[config.mk]
export PLATFORM = asap7
export DESIGN_NAME = bnn_sequencer
export DESIGN_NICKNAME = d
export VERILOG_FILES = /design/src/rtl/bnn_sequencer.sv
export SDC_FILE = /design/constraint.sdc
export NUM_CORES = 1
export LEC_CHECK = 0
export ABC_AREA = 1
export BUFFER_PORTS_ARGS = -buffer_cell BUFx4_ASAP7_75t_R
export CAP_MARGIN = 5
export CORE_UTILIZATION = 66
export CORNER = TC
export CTS_CLUSTER_DIAMETER = 50
export DETAILED_ROUTE_END_ITERATION = 12
export HOLD_SLACK_MARGIN = 12.0
export PLACE_DENSITY_LB_ADDON = 0.12
export SYNTH_ARGS = -nofsm -noshare
export SYNTH_HDL_FRONTEND = slang
export SYNTH_SLANG_ARGS = --single-unit
[constraint.sdc]
# times in ps, capacitances in fF
create_clock -name clk -period 1103 [get_ports clk]
set_input_delay 110.3 -clock clk [delete_from_list [all_inputs] [get_ports clk]]
set_output_delay 110.3 -clock clk [all_outputs]
set_load 1 [all_outputs]
[src/rtl/bnn_sequencer.sv]
// Control sequencer for the MNIST BNN: serial pixel load into an external buffer,
// XNOR-popcount scoring of every output neuron and a running argmax onto answer_o.
module bnn_sequencer #(
    parameter int N_PIX  = 784,
    parameter int N_NEUR = 10,
    parameter int AW     = 10,
    parameter int ACC_W  = 10
) (
    input  logic          clk,
    input  logic          rst,
    input  logic          mode_i,
    input  logic          pixel_i,
    input  logic          weight_i,
    output logic          pix_we_o,
    output logic [AW-1:0] pix_addr_o,
    output logic          pix_wdata_o,
    input  logic          pix_rdata_i,
    output logic [3:0]    answer_o,
    output logic          valid_o,
    output logic          busy_o,
    output logic [1:0]    state_o
);

    typedef enum logic [1:0] {
        IDLE    = 2'd0,
        LOAD    = 2'd1,
        COMPUTE = 2'd2,
        DONE    = 2'd3
    } state_t;

    localparam logic [AW:0]   PCNT_FULL = (AW+1)'(N_PIX);
    localparam logic [AW-1:0] K_LAST    = AW'(N_PIX - 1);
    localparam logic [3:0]    N_LAST    = 4'(N_NEUR - 1);

    state_t           state;
    logic [AW:0]      pcnt;
    logic [AW-1:0]    k;
    logic [3:0]       n;
    logic [ACC_W-1:0] acc;
    logic [ACC_W-1:0] best;
    logic [3:0]       best_idx;

    logic             x;
    logic [ACC_W-1:0] score;
    logic             take;

    assign state_o     = state;
    assign pix_wdata_o = pixel_i;

    assign x     = ~(pix_rdata_i ^ weight_i);
    assign score = acc + {{(ACC_W-1){1'b0}}, x};
    // Strict greater-than keeps the lower index on ties; neuron 0 always seeds the argmax.
    assign take  = (n == 4'd0) || (score > best);

    // mode_i is a level: every cycle it is high is one pixel offered on pixel_i, no stall.
    always_comb begin
        pix_we_o   = 1'b0;
        pix_addr_o = '0;
        case (state)
            IDLE, DONE: pix_we_o = mode_i;
            LOAD: begin
                pix_we_o   = mode_i && (pcnt < PCNT_FULL);
                pix_addr_o = pcnt[AW-1:0];
            end
            COMPUTE: begin
                pix_we_o   = mode_i;
                pix_addr_o = mode_i ? '0 : k;
            end
            default: ;
        endcase
    end

    always_ff @(posedge clk) begin
        if (rst) begin
            state    <= IDLE;
            pcnt     <= '0;
            k        <= '0;
            n        <= '0;
            acc      <= '0;
            best     <= '0;
            best_idx <= '0;
            answer_o <= '0;
            valid_o  <= 1'b0;
            busy_o   <= 1'b0;
        end else begin
            case (state)
                IDLE, DONE: begin
                    if (mode_i) begin
                        pcnt    <= (AW+1)'(1);
                        state   <= LOAD;
                        valid_o <= 1'b0;
                    end
                end
                LOAD: begin
                    if (mode_i) begin
                        if (pcnt < PCNT_FULL) pcnt <= pcnt + 1'b1;
                    end else if (pcnt == PCNT_FULL) begin
                        state    <= COMPUTE;
                        busy_o   <= 1'b1;
                        k        <= '0;
                        n        <= '0;
                        acc      <= '0;
                        best     <= '0;
                        best_idx <= '0;
                    end else begin
                        state <= IDLE;
                        pcnt  <= '0;
                    end
                end
                COMPUTE: begin
                    if (mode_i) begin
                        // Abort: this edge already wrote pixel 0, partial scores are dropped.
                        state   <= LOAD;
                        pcnt    <= (AW+1)'(1);
                        busy_o  <= 1'b0;
                        valid_o <= 1'b0;
                    end else if (k != K_LAST) begin
                        acc <= score;
                        k   <= k + 1'b1;
                    end else begin
                        if (take) begin
                            best     <= score;
                            best_idx <= n;
                        end
                        acc <= '0;
                        k   <= '0;
                        if (n == N_LAST) begin
                            state    <= DONE;
                            busy_o   <= 1'b0;
                            valid_o  <= 1'b1;
                            answer_o <= take ? n : best_idx;
                        end else begin
                            n <= n + 1'b1;
                        end
                    end
                end
                default: state <= IDLE;
            endcase
        end
    end

endmodule

# == After elaboration in Yosys (flattened, before gate mapping) ==
# Cells that the tools add are included.
# word_totals
out_inout_bits,20
inputBits,6
reg_bits,57
wordCells,103
# op_classes
n_mux,48
add_sub_neg,4
magnitude_cmp,2
reduce_logical,17
bitwise,4
n_eq_ne,18
# ops
op,n
10-bit 2-to-1 mux,10
10-bit one-hot mux with 2 select lines,4
11-bit 2-to-1 mux,4
4-bit 2-to-1 mux,8
11-bit one-hot mux with 2 select lines,1
4-bit one-hot mux with 2 select lines,2
4-bit AND reduction,4
2-bit != test (second input constant),7
2-bit 2-to-1 mux,6
3-bit != test (second input constant),4
6-bit AND reduction,2
11-bit by 1-bit adder with 11-bit output (second input constant),1
11-bit by 10-bit equality test with 1-bit output (second input constant),1
11-bit by 10-bit less-than comparator with 1-bit output (second input constant),1
10-bit by 1-bit adder with 10-bit output,1
10-bit by 1-bit adder with 10-bit output (second input constant),1
10-bit greater-than comparator,1
10-bit != test (second input constant),1
5-bit AND reduction,2
1-bit 2-to-1 mux,9
1-bit one-hot mux with 2 select lines,3
2-bit one-hot mux with 3 select lines,1
4-bit by 1-bit adder with 4-bit output (second input constant),1
2-bit equality test (second input constant),2
other kinds (13),16

# == Depth between registers and ports, before layout ==
# Gate-level depths: netlist (run 1).
# logic_depth
word_depth,9
mapped_depth,16
depth_no_buf,16

# == Least setup slack after synthesis (run 1) ==
# OpenSTA, ideal clock, no wires.
# synth_timing
path_kind,input -> register
from,in pix_rdata_i
to,reg best[0]
t_required_ps,1081.5
n_path_buf,0
stages,14
setup_slack_ps,616.5
t_arrival_ps,465.0
setup_ps,21.5
path_cell_list,AND2x2 > OAI21x1 > NOR3x1 > XOR2x2 > NAND2x1 > NAND2x1 > NOR2x2 > NAND3x1 > NOR2x1 > AOI21x1 > NOR2x2 > NOR2x2 > NAND2x1 > AOI21x1
# synth_between
elab_chain_cells,7
elab_cells_between_ends,11
classes_between,add/sub: 1; order compare: 1; eq/ne: 1; mux: 4; bitwise: 2; reduce/logical: 2
# synth_rtl
element,line,rtl
start: declaration,17,"input logic pix_rdata_i,"
1-bit bitwise XOR *,50,assign x = ~(pix_rdata_i ^ weight_i);
1-bit inverter *,50,
10-bit by 1-bit adder with 10-bit output *,51,"assign score = acc + {{(ACC_W-1){1'b0}}, x};"
10-bit greater-than comparator or 10-bit 2-to-1 mux (tied branches),"53, 121",
1-bit logical OR or 10-bit 2-to-1 mux (tied branches),"53, 117",
2-bit != test (no line) or 10-bit 2-to-1 mux (tied branches),--,
6-bit AND reduction (no line) or 10-bit one-hot mux with 2 select lines (tied branches),--,
end signal: assignment,122,best <= score;
end: declaration,40,logic [ACC_W-1:0] best;
# Every way passes the cells marked *; elsewhere a longest branch is shown, timed or not. The select of a mux whose other input is x is not followed.
# A chain may end at the register's enable or synchronous reset.

# == Worst setup path in the final report (run 1) ==
# layout_timing
from,"reg state[0], in the netlist state_o[0]"
to,reg n[0]
# layout_between
elab_chain_cells,3
elab_cells_between_ends,10
classes_between,eq/ne: 7; mux: 1; reduce/logical: 2
# layout_rtl
element,line,rtl
start: declaration,35,state_t state;
start signal: assignment,75,state <= IDLE;
start signal: assignment,90,state <= LOAD;
start signal: assignment,98,state <= COMPUTE;
2-bit equality test or 2-bit by 1-bit equality test with 1-bit output (tied branches),86,case (state)
2-bit != test (no line) or 2-bit nonzero test (tied branches),--,
6-bit AND reduction (no line),--,
end signal: assignment,133,n <= n + 1'b1;
end: declaration,38,logic [3:0] n;
# Several ways; a longest one is shown, not always the timed one.

==> results of run 1 <==
-- logic make-up after synthesis --
group	share of synthesized area (%)
AOI/OAI and AO/OA	27.5
and+or+nand+nor	31.9
DFF	29.0
buffers and inverters	8.85
xor gates and xnor gates	2.52
adders and majority gates	0.229
-- where the power goes --
part | internal, mW | leakage, nW | switching (mW) | total [mW]
clock | 0.0188 | 1.54 | 0.0223 | 0.0411
sequential | 0.0629 | 12.5 | 0.00157 | 0.0645
combinational | 0.0105 | 44.6 | 0.0192 | 0.0297
total | 0.0922 | 58.6 | 0.0430 | 0.135
-- registers in the layout, indices dropped and copies added (netlist names) --
register and cells:
pcnt 11, acc 10, best 10, k 10
answer_o 4, best_idx 4, n 4, state_o 2
busy_o 1, valid_o 1
-- final cells by class --
type	count	area, µm²	area share, %
Timing Repair Buffer	23	2.35	3.78
Inverter	92	4.05	6.53
Clock buffer	14	1.33	2.14
Tap cell	68	1.98	3.20
Clock inverter	1	0.0729	0.118
Sequential cell	57	16.6	26.8
Multi-Input combinational cell	336	35.6	57.4
-- stage by stage --
| stage | hold WS (ps) | cell area, µm² | total power, mW | setup slack, ps | std cells |
|---|---|---|---|---|---|
| floorplan | 56.1 | 57.3 | 0.0930 | 616 | 499 |
| global placement | 59.9 | 60.6 | 0.0964 | 563 | 576 |
| detailed placement | 61.1 | 60.6 | 0.0969 | 554 | 576 |
| CTS | 60.6 | 62.0 | 0.135 | 570 | 591 |
| global route | 64.4 | 62.0 | 0.139 | 545 | 591 |
| finish | 60.5 | 62.0 | 0.135 | 564 | 591 |
-- cells in the mapped netlist --
cell	count
MAJx2_ASAP7_75t_R	1
NAND3x1_ASAP7_75t_R	17
NAND2x2_ASAP7_75t_R	3
AO21x1_ASAP7_75t_R	31
AND3x1_ASAP7_75t_R	32
AOI22x1_ASAP7_75t_R	2
BUFx2_ASAP7_75t_R	14
NOR3x2_ASAP7_75t_R	1
OR2x2_ASAP7_75t_R	1
INVx1_ASAP7_75t_R	90
OR3x1_ASAP7_75t_R	11
NAND2x1_ASAP7_75t_R	43
OA211x2_ASAP7_75t_R	7
AO32x1_ASAP7_75t_R	12
NOR3x1_ASAP7_75t_R	5
XOR2x2_ASAP7_75t_R	9
AND4x1_ASAP7_75t_R	1
AOI21x1_ASAP7_75t_R	33
AND2x2_ASAP7_75t_R	17
AO221x1_ASAP7_75t_R	1
OA21x2_ASAP7_75t_R	16
OAI22x1_ASAP7_75t_R	1
NOR2x2_ASAP7_75t_R	3
OR4x1_ASAP7_75t_R	1
OAI21x1_ASAP7_75t_R	39
INVx2_ASAP7_75t_R	2
AOI221x1_ASAP7_75t_R	1
DFFHQNx1_ASAP7_75t_R	57
AND5x1_ASAP7_75t_R	4
NOR2x1_ASAP7_75t_R	44
-- worst register-to-register path: stages, from the launching register on --
cell                  delay (ps)
DFFHQNx1_ASAP7_75t_R          71
INVx1_ASAP7_75t_R             28
NOR2x1_ASAP7_75t_R            55
INVx1_ASAP7_75t_R             85
NOR2x1_ASAP7_75t_R            62
NOR2x1_ASAP7_75t_R            67
INVx1_ASAP7_75t_R             86
OR4x1_ASAP7_75t_R             57
AOI21x1_ASAP7_75t_R           13
-- path summary, 6_finish.rpt --
kind	start	to	slack, ps	cells after the start
worst max-delay path	state_o[0]	n[0]	564	8
worst min-delay path	pcnt[9]	pcnt[9]	61	1
worst max register to register	state_o[0]	n[0]	564	8
worst min register to register	pcnt[9]	pcnt[9]	61	1
-- routing by layer --
layer	vias to the layer above	GRT usage (%)	part of all wire [%]
M1	1696	-	-
M2	2258	23.3	37
M3	201	22.6	53
M4	24	2.83	8.0
M5	0	2.63	1.9
M6	0	0	0
M7	-	0	0
==> reports/summary.txt, run 1 <==
=================================================================================
Number of inserted filler cells in the final layout                           465
Total standard cell area after synthesis                                 57.3 µm²
Number of clock sinks seen by CTS                                              57
TritonCTS Buffers                                                               9
Area share of the largest cell type after synthesis                         29.0%
Share of the yosys chip area belonging to registers                         29.0%
Final RePlAce weighted congestion                                           0.536
Max capacitance violation total                                                 0
Slowest stage cell, crit path                                        INVx1_ASAP7_75t_R
Post-Syn Instances                                                            499
Remaining design rule violation count                                           0
Number of placement rows                                                       34
Detailed-route vias per instance                                             7.07
Number of warnings reported in the yosys synthesis log                          1
Total negative setup slack                                                   0 ps
Worst-case clock buffer depth                                                   2
Crit share post-route                                                       48.9%
Leading post-synthesis cells by cell area                            DFFHQNx1_ASAP7_75t_R 29%, OAI21x1_ASAP7_75t_R 7.9%, INVx1_ASAP7_75t_R 6.9%, NOR2x1_ASAP7_75t_R 6.7%, AOI21x1_ASAP7_75t_R 6.7%
Shortest period the worst path allows                                      539 ps
Hpwl dp                                                                    816 µm
Total Routing Usage GR                                                      10.6%
Horizontal die dimension                                                  11.3 µm
Critical Path Sink Type                                                      flop
Count of nets after finishing                                                 525
RSZ-0062 raised after global routing                                        false
Critical path data arrival time                                            585 ps
Count of nets left with antenna violations after detail routing                 0
Setup violators final                                                           0
Count of distinct cell types in the synthesized netlist                        30
Total M3 wirelength after detailed routing                                 547 µm
Count of final max-slew check failures                                          0
Global-route wire length before repair                                    1750 µm
Violation count after the first detailed-routing iteration                     65
Sort of element at the start of the critical path                            flop
Starting density of the core                                                67.2%
Pleak                                                                     58.6 nW
CTS Hold Bufs                                                                   0
Buffering stage count on the worst path with inverters included                 3
Final hold violation count                                                      0
CTS-repair resized insts                                                        0
DR pass1 iterations                                                             4
Number of H-tree levels                                                         3
Commonest cells after routing, fill and taps aside                   90 x INVx1_ASAP7_75t_R, 57 x DFFHQNx1_ASAP7_75t_R, 44 x NOR2x1_ASAP7_75t_R, 43 x NAND2x1_ASAP7_75t_R, 39 x OAI21x1_ASAP7_75t_R
Avg Synthesized Cell Area                                               0.115 µm²
Clk Tree Root Cell                                                   BUFx2_ASAP7_75t_R
Maximum number of pins on one net before global-route repair                   28
Worst slew slack as a fraction of its limit                                 42.6%
Area Overhead vs Synth                                                      8.21%
Worst vdd ir                                                               639 µV
Clk_skew                                                                  6.05 ps
TritonCTS clock tree                                                         done
IO buf count                                                                   23
Flip-flop and latch count after synthesis                                      57
Share of layout cells above drive strength 1                                18.7%
Synthesized Nets                                                              505
Congestion Overflow GR                                                          0
Wire length on M4                                                           83 µm
Worst Path Class, Setup                                              flop to flop
Slew at the pin closest to its max-slew limit                              184 ps
DRT M2 WL                                                                  386 µm
Library cell occupying the most area in the post-synthesis netlist   DFFHQNx1_ASAP7_75t_R
Highest Clock Rate                                                       1850 MHz
Leading cell type in the layout, fill and taps excluded              INVx1_ASAP7_75t_R
Final core utilization                                                      72.8%
Top-Level Pins                                                                 26
Height of the die                                                         11.3 µm
Class of the tightest hold or removal check                          flop to flop
Routed WL                                                                 1040 µm
Post-CTS repair timing setup buffer count                                       0
Required time of the critical path                                        1149 ps
Clock insertion delay at the later pin of the skew report                   61 ps
Number of global-route vias before repair                                   3,915
Result of the run                                                    complete, no violations
Delay-heaviest family, CP                                            simple AND/OR/NAND/NOR gates
Core area                                                                85.3 µm²
Power Dens Cells                                                      2180 mW/mm²
Ant diodes                                                                      0
Total via count in the routed design                                        4,179
Crit Path Max Fanout                                                           19
Clock-pin transition on the worst setup and hold timing paths               30 ps
Largest stage delay on the critical path                                    85 ps
WL/cell                                                                   1.75 µm
CP cell instances                                                    INVx1 > NOR2x1 > INVx1 > NOR2x1 > NOR2x1 > INVx1 > OR4x1 > AOI21x1
Area of the die                                                           128 µm²
=================================================================================
No activity file was read; power rests on OpenSTA's default activity.
==> run 2: changes to the inputs <==
Settings changed: CORE_UTILIZATION 66 to 56.
Clock period 1103 ps to 480 ps, I/O delays scaled along.
==> run 2 against run 1 <==
  * Combinational power is 140% higher
  * Power increased by 140%
  * Worst hold slack worse by 35 ps
  * Wire length down 0.87%
  * Utilization is 9.7 points lower
  * Setup slack worse by 540 ps
  * Sequential share of layout area decreased by 0.52 points
  * Critical path type unchanged
==> reports/summary.txt, run 2 (same netlist as run 1, synthesis figures left out) <==
==============================================================================
Required time of the critical path                                      527 ps
Max capacitance violation total                                              0
RSZ-0062 raised after global routing                                     false
Core area                                                              100 µm²
Final RePlAce weighted congestion                                        0.534
Total Power                                                             323 µW
Hpwl dp                                                                 799 µm
Final hold violation count                                                   0
Global-route wire length before repair                                 1760 µm
Worst-case clock buffer depth                                                2
Count of nets left with antenna violations after detail routing              0
Worst Setup EP                                                         best[2]
Class of the tightest hold or removal check                       input pin to flop
Number of H-tree levels                                                      3
Clk Tree Root Cell                                                BUFx2_ASAP7_75t_R
Sort of element at the start of the critical path                         flop
IO buf count                                                                23
Worst slew slack as a fraction of its limit                              42.2%
Number of clock sinks seen by CTS                                           57
Congestion Overflow GR                                                       0
Leading cell type in the layout, fill and taps excluded           INVx1_ASAP7_75t_R
Net switching component of the power                                   99.7 µW
Crit share post-route                                                    94.7%
Critical path data arrival time                                         502 ps
Final core utilization                                                   63.0%
Share of layout cells above drive strength 1                             20.3%
Top reg by flops                                                          pcnt
Clock-pin transition on the worst setup and hold timing paths            29 ps
Non-filler cells, final                                                    607
Detailed-route vias per instance                                          6.84
Routed WL                                                              1030 µm
Shortest period the worst path allows                                   455 ps
WL/cell                                                                1.69 µm
Clock insertion delay at the later pin of the skew report                63 ps
Worst Path Class, Setup                                           flop to flop
Worst slack on hold paths                                              25.4 ps
Power Dens Cells                                                   5100 mW/mm²
Highest Clock Rate                                                    2200 MHz
Number of global-route vias before repair                                3,877
Starting density of the core                                             57.1%
CP startpoint                                                           acc[2]
Placed Cells                                                               589
Total negative setup slack                                                0 ps
Max FFs per register                                                        11
Result of the run                                                 complete, no violations
Maximum number of pins on one net before global-route repair                28
Worst vdd ir                                                           1320 µV
Horizontal die dimension                                               12.1 µm
Slew at the pin closest to its max-slew limit                           185 ps
Count of final max-slew check failures                                       0
CTS-repair resized insts                                                     0
R2r setup slk                                                            25 ps
Count of nets after finishing                                              534
Total via count in the routed design                                     4,154
Internal power of the cells                                             223 µW
Share of power burned in the clock network                               32.4%
Setup violators final                                                        0
Number of inserted filler cells in the final layout                        582
Top-Level Pins                                                              26
Sequential fraction of design power                                      45.8%
Number of cells on the worst hold path                                       3
Power share of the combinational group                                   21.8%
R2R cell count                                                              15
Remaining design rule violation count                                        0
Capture instance of the worst register-to-register path                best[2]
Ant diodes                                                                   0
Clk_skew                                                               6.14 ps
Area of the die                                                        147 µm²
Area Overhead vs Synth                                                   10.4%
DR pass1 iterations                                                          3
Crit Path Max Fanout                                                         8
Net switching share of the total power                                   30.9%
Critical R2R Launch                                                     acc[2]
Total Routing Usage GR                                                   9.02%
Critical Path Sink Type                                                   flop
TritonCTS Buffers                                                            9
Pleak                                                                  60.8 nW
TritonCTS clock tree                                                      done
Height of the die                                                      12.1 µm
Violation count after the first detailed-routing iteration                  93
Number of placement rows                                                    37
Commonest cells after routing, fill and taps aside                90 x INVx1_ASAP7_75t_R, 57 x DFFHQNx1_ASAP7_75t_R, 44 x NOR2x1_ASAP7_75t_R, 43 x NAND2x1_ASAP7_75t_R, 39 x OAI21x1_ASAP7_75t_R
==============================================================================
[run 2: area by class of cell]
type	instances	area [µm²]	share of cell area (%)
multi-input cells	336	35.6	56.3
clock buffers	16	1.60	2.54
well taps	74	2.16	3.41
repair buffers	32	3.19	5.05
flip-flops and latches	57	16.6	26.3
inverters	92	4.05	6.41
[run 2: metal layers]
metal	up-vias	track usage [%]	wire length (µm)
M7	-	0	0
M6	0	0	0
M5	0	2.63	21
M4	26	2.70	61
M3	154	18.3	536
M2	2259	20.2	408
M1	1715	-	-
[run 2: per-stage QoR]
stage | area, µm² | worst slack [ps]
2_1_floorplan | 57.3 | 46.1
3_3_place_gp | 61.4 | 14.2
3_5_place_dp | 61.4 | 7.81
4_1_cts | 63.0 | 21.9
5_1_grt | 63.3 | 3.24
6_report | 63.3 | 25.5
[run 2: how the worst min path moves through the flow]
stage / startpoint / endpoint / slack, ps
4_1_cts: mode_i / k[7] / 23
6_report: mode_i / k[7] / 25
3_3_place_gp: pcnt[9] / pcnt[9] / 58
3_5_place_dp: pcnt[9] / pcnt[9] / 58
2_1_floorplan: pcnt[9] / pcnt[9] / 56
5_1_grt: mode_i / k[7] / 19
[run 2: what timing repair did]
| action | CTS | global route |
|---|---|---|
| endpoints found under the setup margin | 0 | 8 |
| setup buffers | 0 | 2 |
| hold buffers | 0 | 0 |
[run 2: critical path: stages, from the launching register on]
cell and delay, ps:
DFFHQNx1_ASAP7_75t_R 65, NOR2x1_ASAP7_75t_R 31, NAND2x2_ASAP7_75t_R 34, INVx2_ASAP7_75t_R 19
NAND2x1_ASAP7_75t_R 23, NAND2x1_ASAP7_75t_R 20, XOR2x2_ASAP7_75t_R 32, NAND2x1_ASAP7_75t_R 18
NOR2x1_ASAP7_75t_R 27, NAND3x1_ASAP7_75t_R 30, NOR2x1_ASAP7_75t_R 16, AOI21x1_ASAP7_75t_R 27
NOR2x2_ASAP7_75t_R 30, NOR2x2_ASAP7_75t_R 33, NAND2x1_ASAP7_75t_R 17, AOI21x1_ASAP7_75t_R 13
[run 2: power by group through the flow]
| stage | registers, mW | logic (mW) | clock network (mW) |
|---|---|---|---|
| floorplan | 0.154 | 0.0598 | 0 |
| global placement | 0.154 | 0.0696 | 0 |
| detailed placement | 0.154 | 0.0700 | 0 |
| CTS | 0.148 | 0.0702 | 0.106 |
| global route | 0.148 | 0.0744 | 0.111 |
| finish | 0.148 | 0.0705 | 0.104 |
==> run 3: changes to the inputs <==
Settings changed: CAP_MARGIN 5 to 20, RECOVER_POWER set to 100.
==> run 3 against run 2 <==
  * First-iteration DRC count shrank 6.5%
  * Power is essentially flat
  * Setup slack gained 0.85 ps
  * Clock power is essentially flat
  * Flip-flop and latch count is the same
  * Wire length shrank 0.29%
  * Worst hold slack lost 0.21 ps
==> reports/summary.txt, run 3 (same netlist as run 1, synthesis figures left out) <==
==============================================================================
Result of the run                                                 complete, no violations
Storage element area                                                  16.6 µm²
Worst vdd ir                                                           1330 µV
Worst-case clock buffer depth                                                2
Setup WS pre-CTS                                                       7.81 ps
Area of the die                                                        147 µm²
Number of clock sinks seen by CTS                                           57
Total negative setup slack                                                0 ps
R2r setup slk                                                            26 ps
Remaining design rule violation count                                        0
Critical path data arrival time                                         501 ps
Crit Path Max Fanout                                                         8
Hpwl dp                                                                 799 µm
Power Dens Cells                                                   5110 mW/mm²
Clock-pin transition on the worst setup and hold timing paths            29 ps
Global-route wire length before repair                                 1760 µm
Multi-input gate area                                                 35.6 µm²
Worst Path Class, Setup                                           flop to flop
Setup violators final                                                        0
CTS Hold Bufs                                                                0
Net switching share of the total power                                   30.9%
Max FFs per register                                                        11
Congestion Overflow GR                                                       0
Number of global-route vias before repair                                3,877
Shortest period the worst path allows                                   454 ps
Clk_skew                                                               5.84 ps
Height of the die                                                      12.1 µm
Detailed-route vias per instance                                          6.84
Number of placement rows                                                    37
Clk Tree Root Cell                                                BUFx2_ASAP7_75t_R
Core area                                                              100 µm²
Count of final max-slew check failures                                       0
Leading cell type in the layout, fill and taps excluded           INVx1_ASAP7_75t_R
Top reg by flops                                                          pcnt
Post-CTS repair timing setup buffer count                                    0
Critical Path Sink Type                                                   flop
Final core utilization                                                   63.0%
Crit path top cell by count                                       NAND2x1_ASAP7_75t_R
DR pass1 iterations                                                          3
Pleak                                                                  60.5 nW
Final RePlAce weighted congestion                                        0.534
Total via count in the routed design                                     4,150
Net switching component of the power                                   99.8 µW
Share of layout cells above drive strength 1                             20.3%
Sort of element at the start of the critical path                         flop
Sequential fraction of design power                                      45.8%
Top-Level Pins                                                              26
Required time of the critical path                                      527 ps
Violation count after the first detailed-routing iteration                  87
Total Routing Usage GR                                                   9.02%
Worst slew slack as a fraction of its limit                              42.2%
Number of H-tree levels                                                      3
IO buf count                                                                23
WL/cell                                                                1.69 µm
Max capacitance violation total                                              0
Number of inserted filler cells in the final layout                        582
Slew at the pin closest to its max-slew limit                           185 ps
Ant diodes                                                                   0
Final hold violation count                                                   0
Count of nets after finishing                                              534
TritonCTS clock tree                                                      done
Routed WL                                                              1030 µm
Count of nets left with antenna violations after detail routing              0
Area Overhead vs Synth                                                   10.2%
Crit share post-route                                                    94.5%
Largest stage delay on the critical path                                 65 ps
Final WS setup                                                         26.3 ps
Horizontal die dimension                                               12.1 µm
Commonest cells after routing, fill and taps aside                90 x INVx1_ASAP7_75t_R, 57 x DFFHQNx1_ASAP7_75t_R, 44 x NOR2x1_ASAP7_75t_R, 43 x NAND2x1_ASAP7_75t_R, 39 x OAI21x1_ASAP7_75t_R
Slowest stage cell, crit path                                     DFFHQNx1_ASAP7_75t_R
Share of power burned in the clock network                               32.4%
Maximum number of pins on one net before global-route repair                28
CP cell instances                                                 NOR2x1 > NAND2x2 > INVx2 > NAND2x1 > NAND2x1 > XOR2x2 > NAND2x1 > NOR2x1 > NAND3x1 > NOR2x1 > AOI21x1 > NOR2x2 > NOR2x2 > NAND2x1 > AOI21x1
Starting density of the core                                             57.1%
Internal power of the cells                                             223 µW
Clock insertion delay at the later pin of the skew report                63 ps
TritonCTS Buffers                                                            9
Total Power                                                             323 µW
Class of the tightest hold or removal check                       input pin to flop
Highest Clock Rate                                                    2200 MHz
RSZ-0062 raised after global routing                                     false
CTS-repair resized insts                                                     0
Power share of the combinational group                                   21.7%
==============================================================================
-- run 3: critical path: cells and delay by family, from the launching register on --
| family | cells | cell delay [ps] |
|---|---|---|
| AO/OA/AOI/OAI | 2 | 40 |
| flip-flops | 1 | 65 |
| buffers and inverters | 1 | 19 |
| AND/OR/NAND/NOR | 11 | 278 |
| XOR/XNOR | 1 | 32 |
-- run 3: worst paths after layout --
path	startpoint	to	cells after the start
max reg2reg	acc[2]	best[2]	15
min reg2reg	pcnt[9]	pcnt[9]	1
max	acc[2]	best[2]	15
min	rst	pcnt[8]	2
-- run 3: routing by layer --
metal	vias up	share of wire [%]	wire, µm	track usage [%]
M6	0	0	0	0
M5	0	2.0	21	2.63
M3	152	52	531	18.3
M1	1715	-	-	-
M2	2255	40	409	20.2
M7	-	0	0	0
M4	28	6.0	62	2.70
-- run 3: final cells by class --
class,count,area share (%)
repair buffers,32,4.94
well taps,74,3.41
flip-flops and latches,57,26.3
multi-input cells,336,56.4
clock buffers,16,2.54
inverters,92,6.41
-- run 3: stage by stage --
step / std cells / hold WS [ps] / area, µm²
after CTS: 605 / 23.0 / 63.0
after global routing: 607 / 18.9 / 63.2
after global placement: 589 / 57.8 / 61.4
after floorplan: 499 / 56.1 / 57.3
after detailed placement: 589 / 58.0 / 61.4
final: 607 / 25.2 / 63.2
-- run 3: power groups by stage --
stage | Clock [mW] | Sequential (mW) | Combinational [mW]
after floorplan | 0 | 0.154 | 0.0598
after global placement | 0 | 0.154 | 0.0696
after detailed placement | 0 | 0.154 | 0.0700
after CTS | 0.106 | 0.148 | 0.0702
after global routing | 0.111 | 0.148 | 0.0740
final | 0.105 | 0.148 | 0.0701
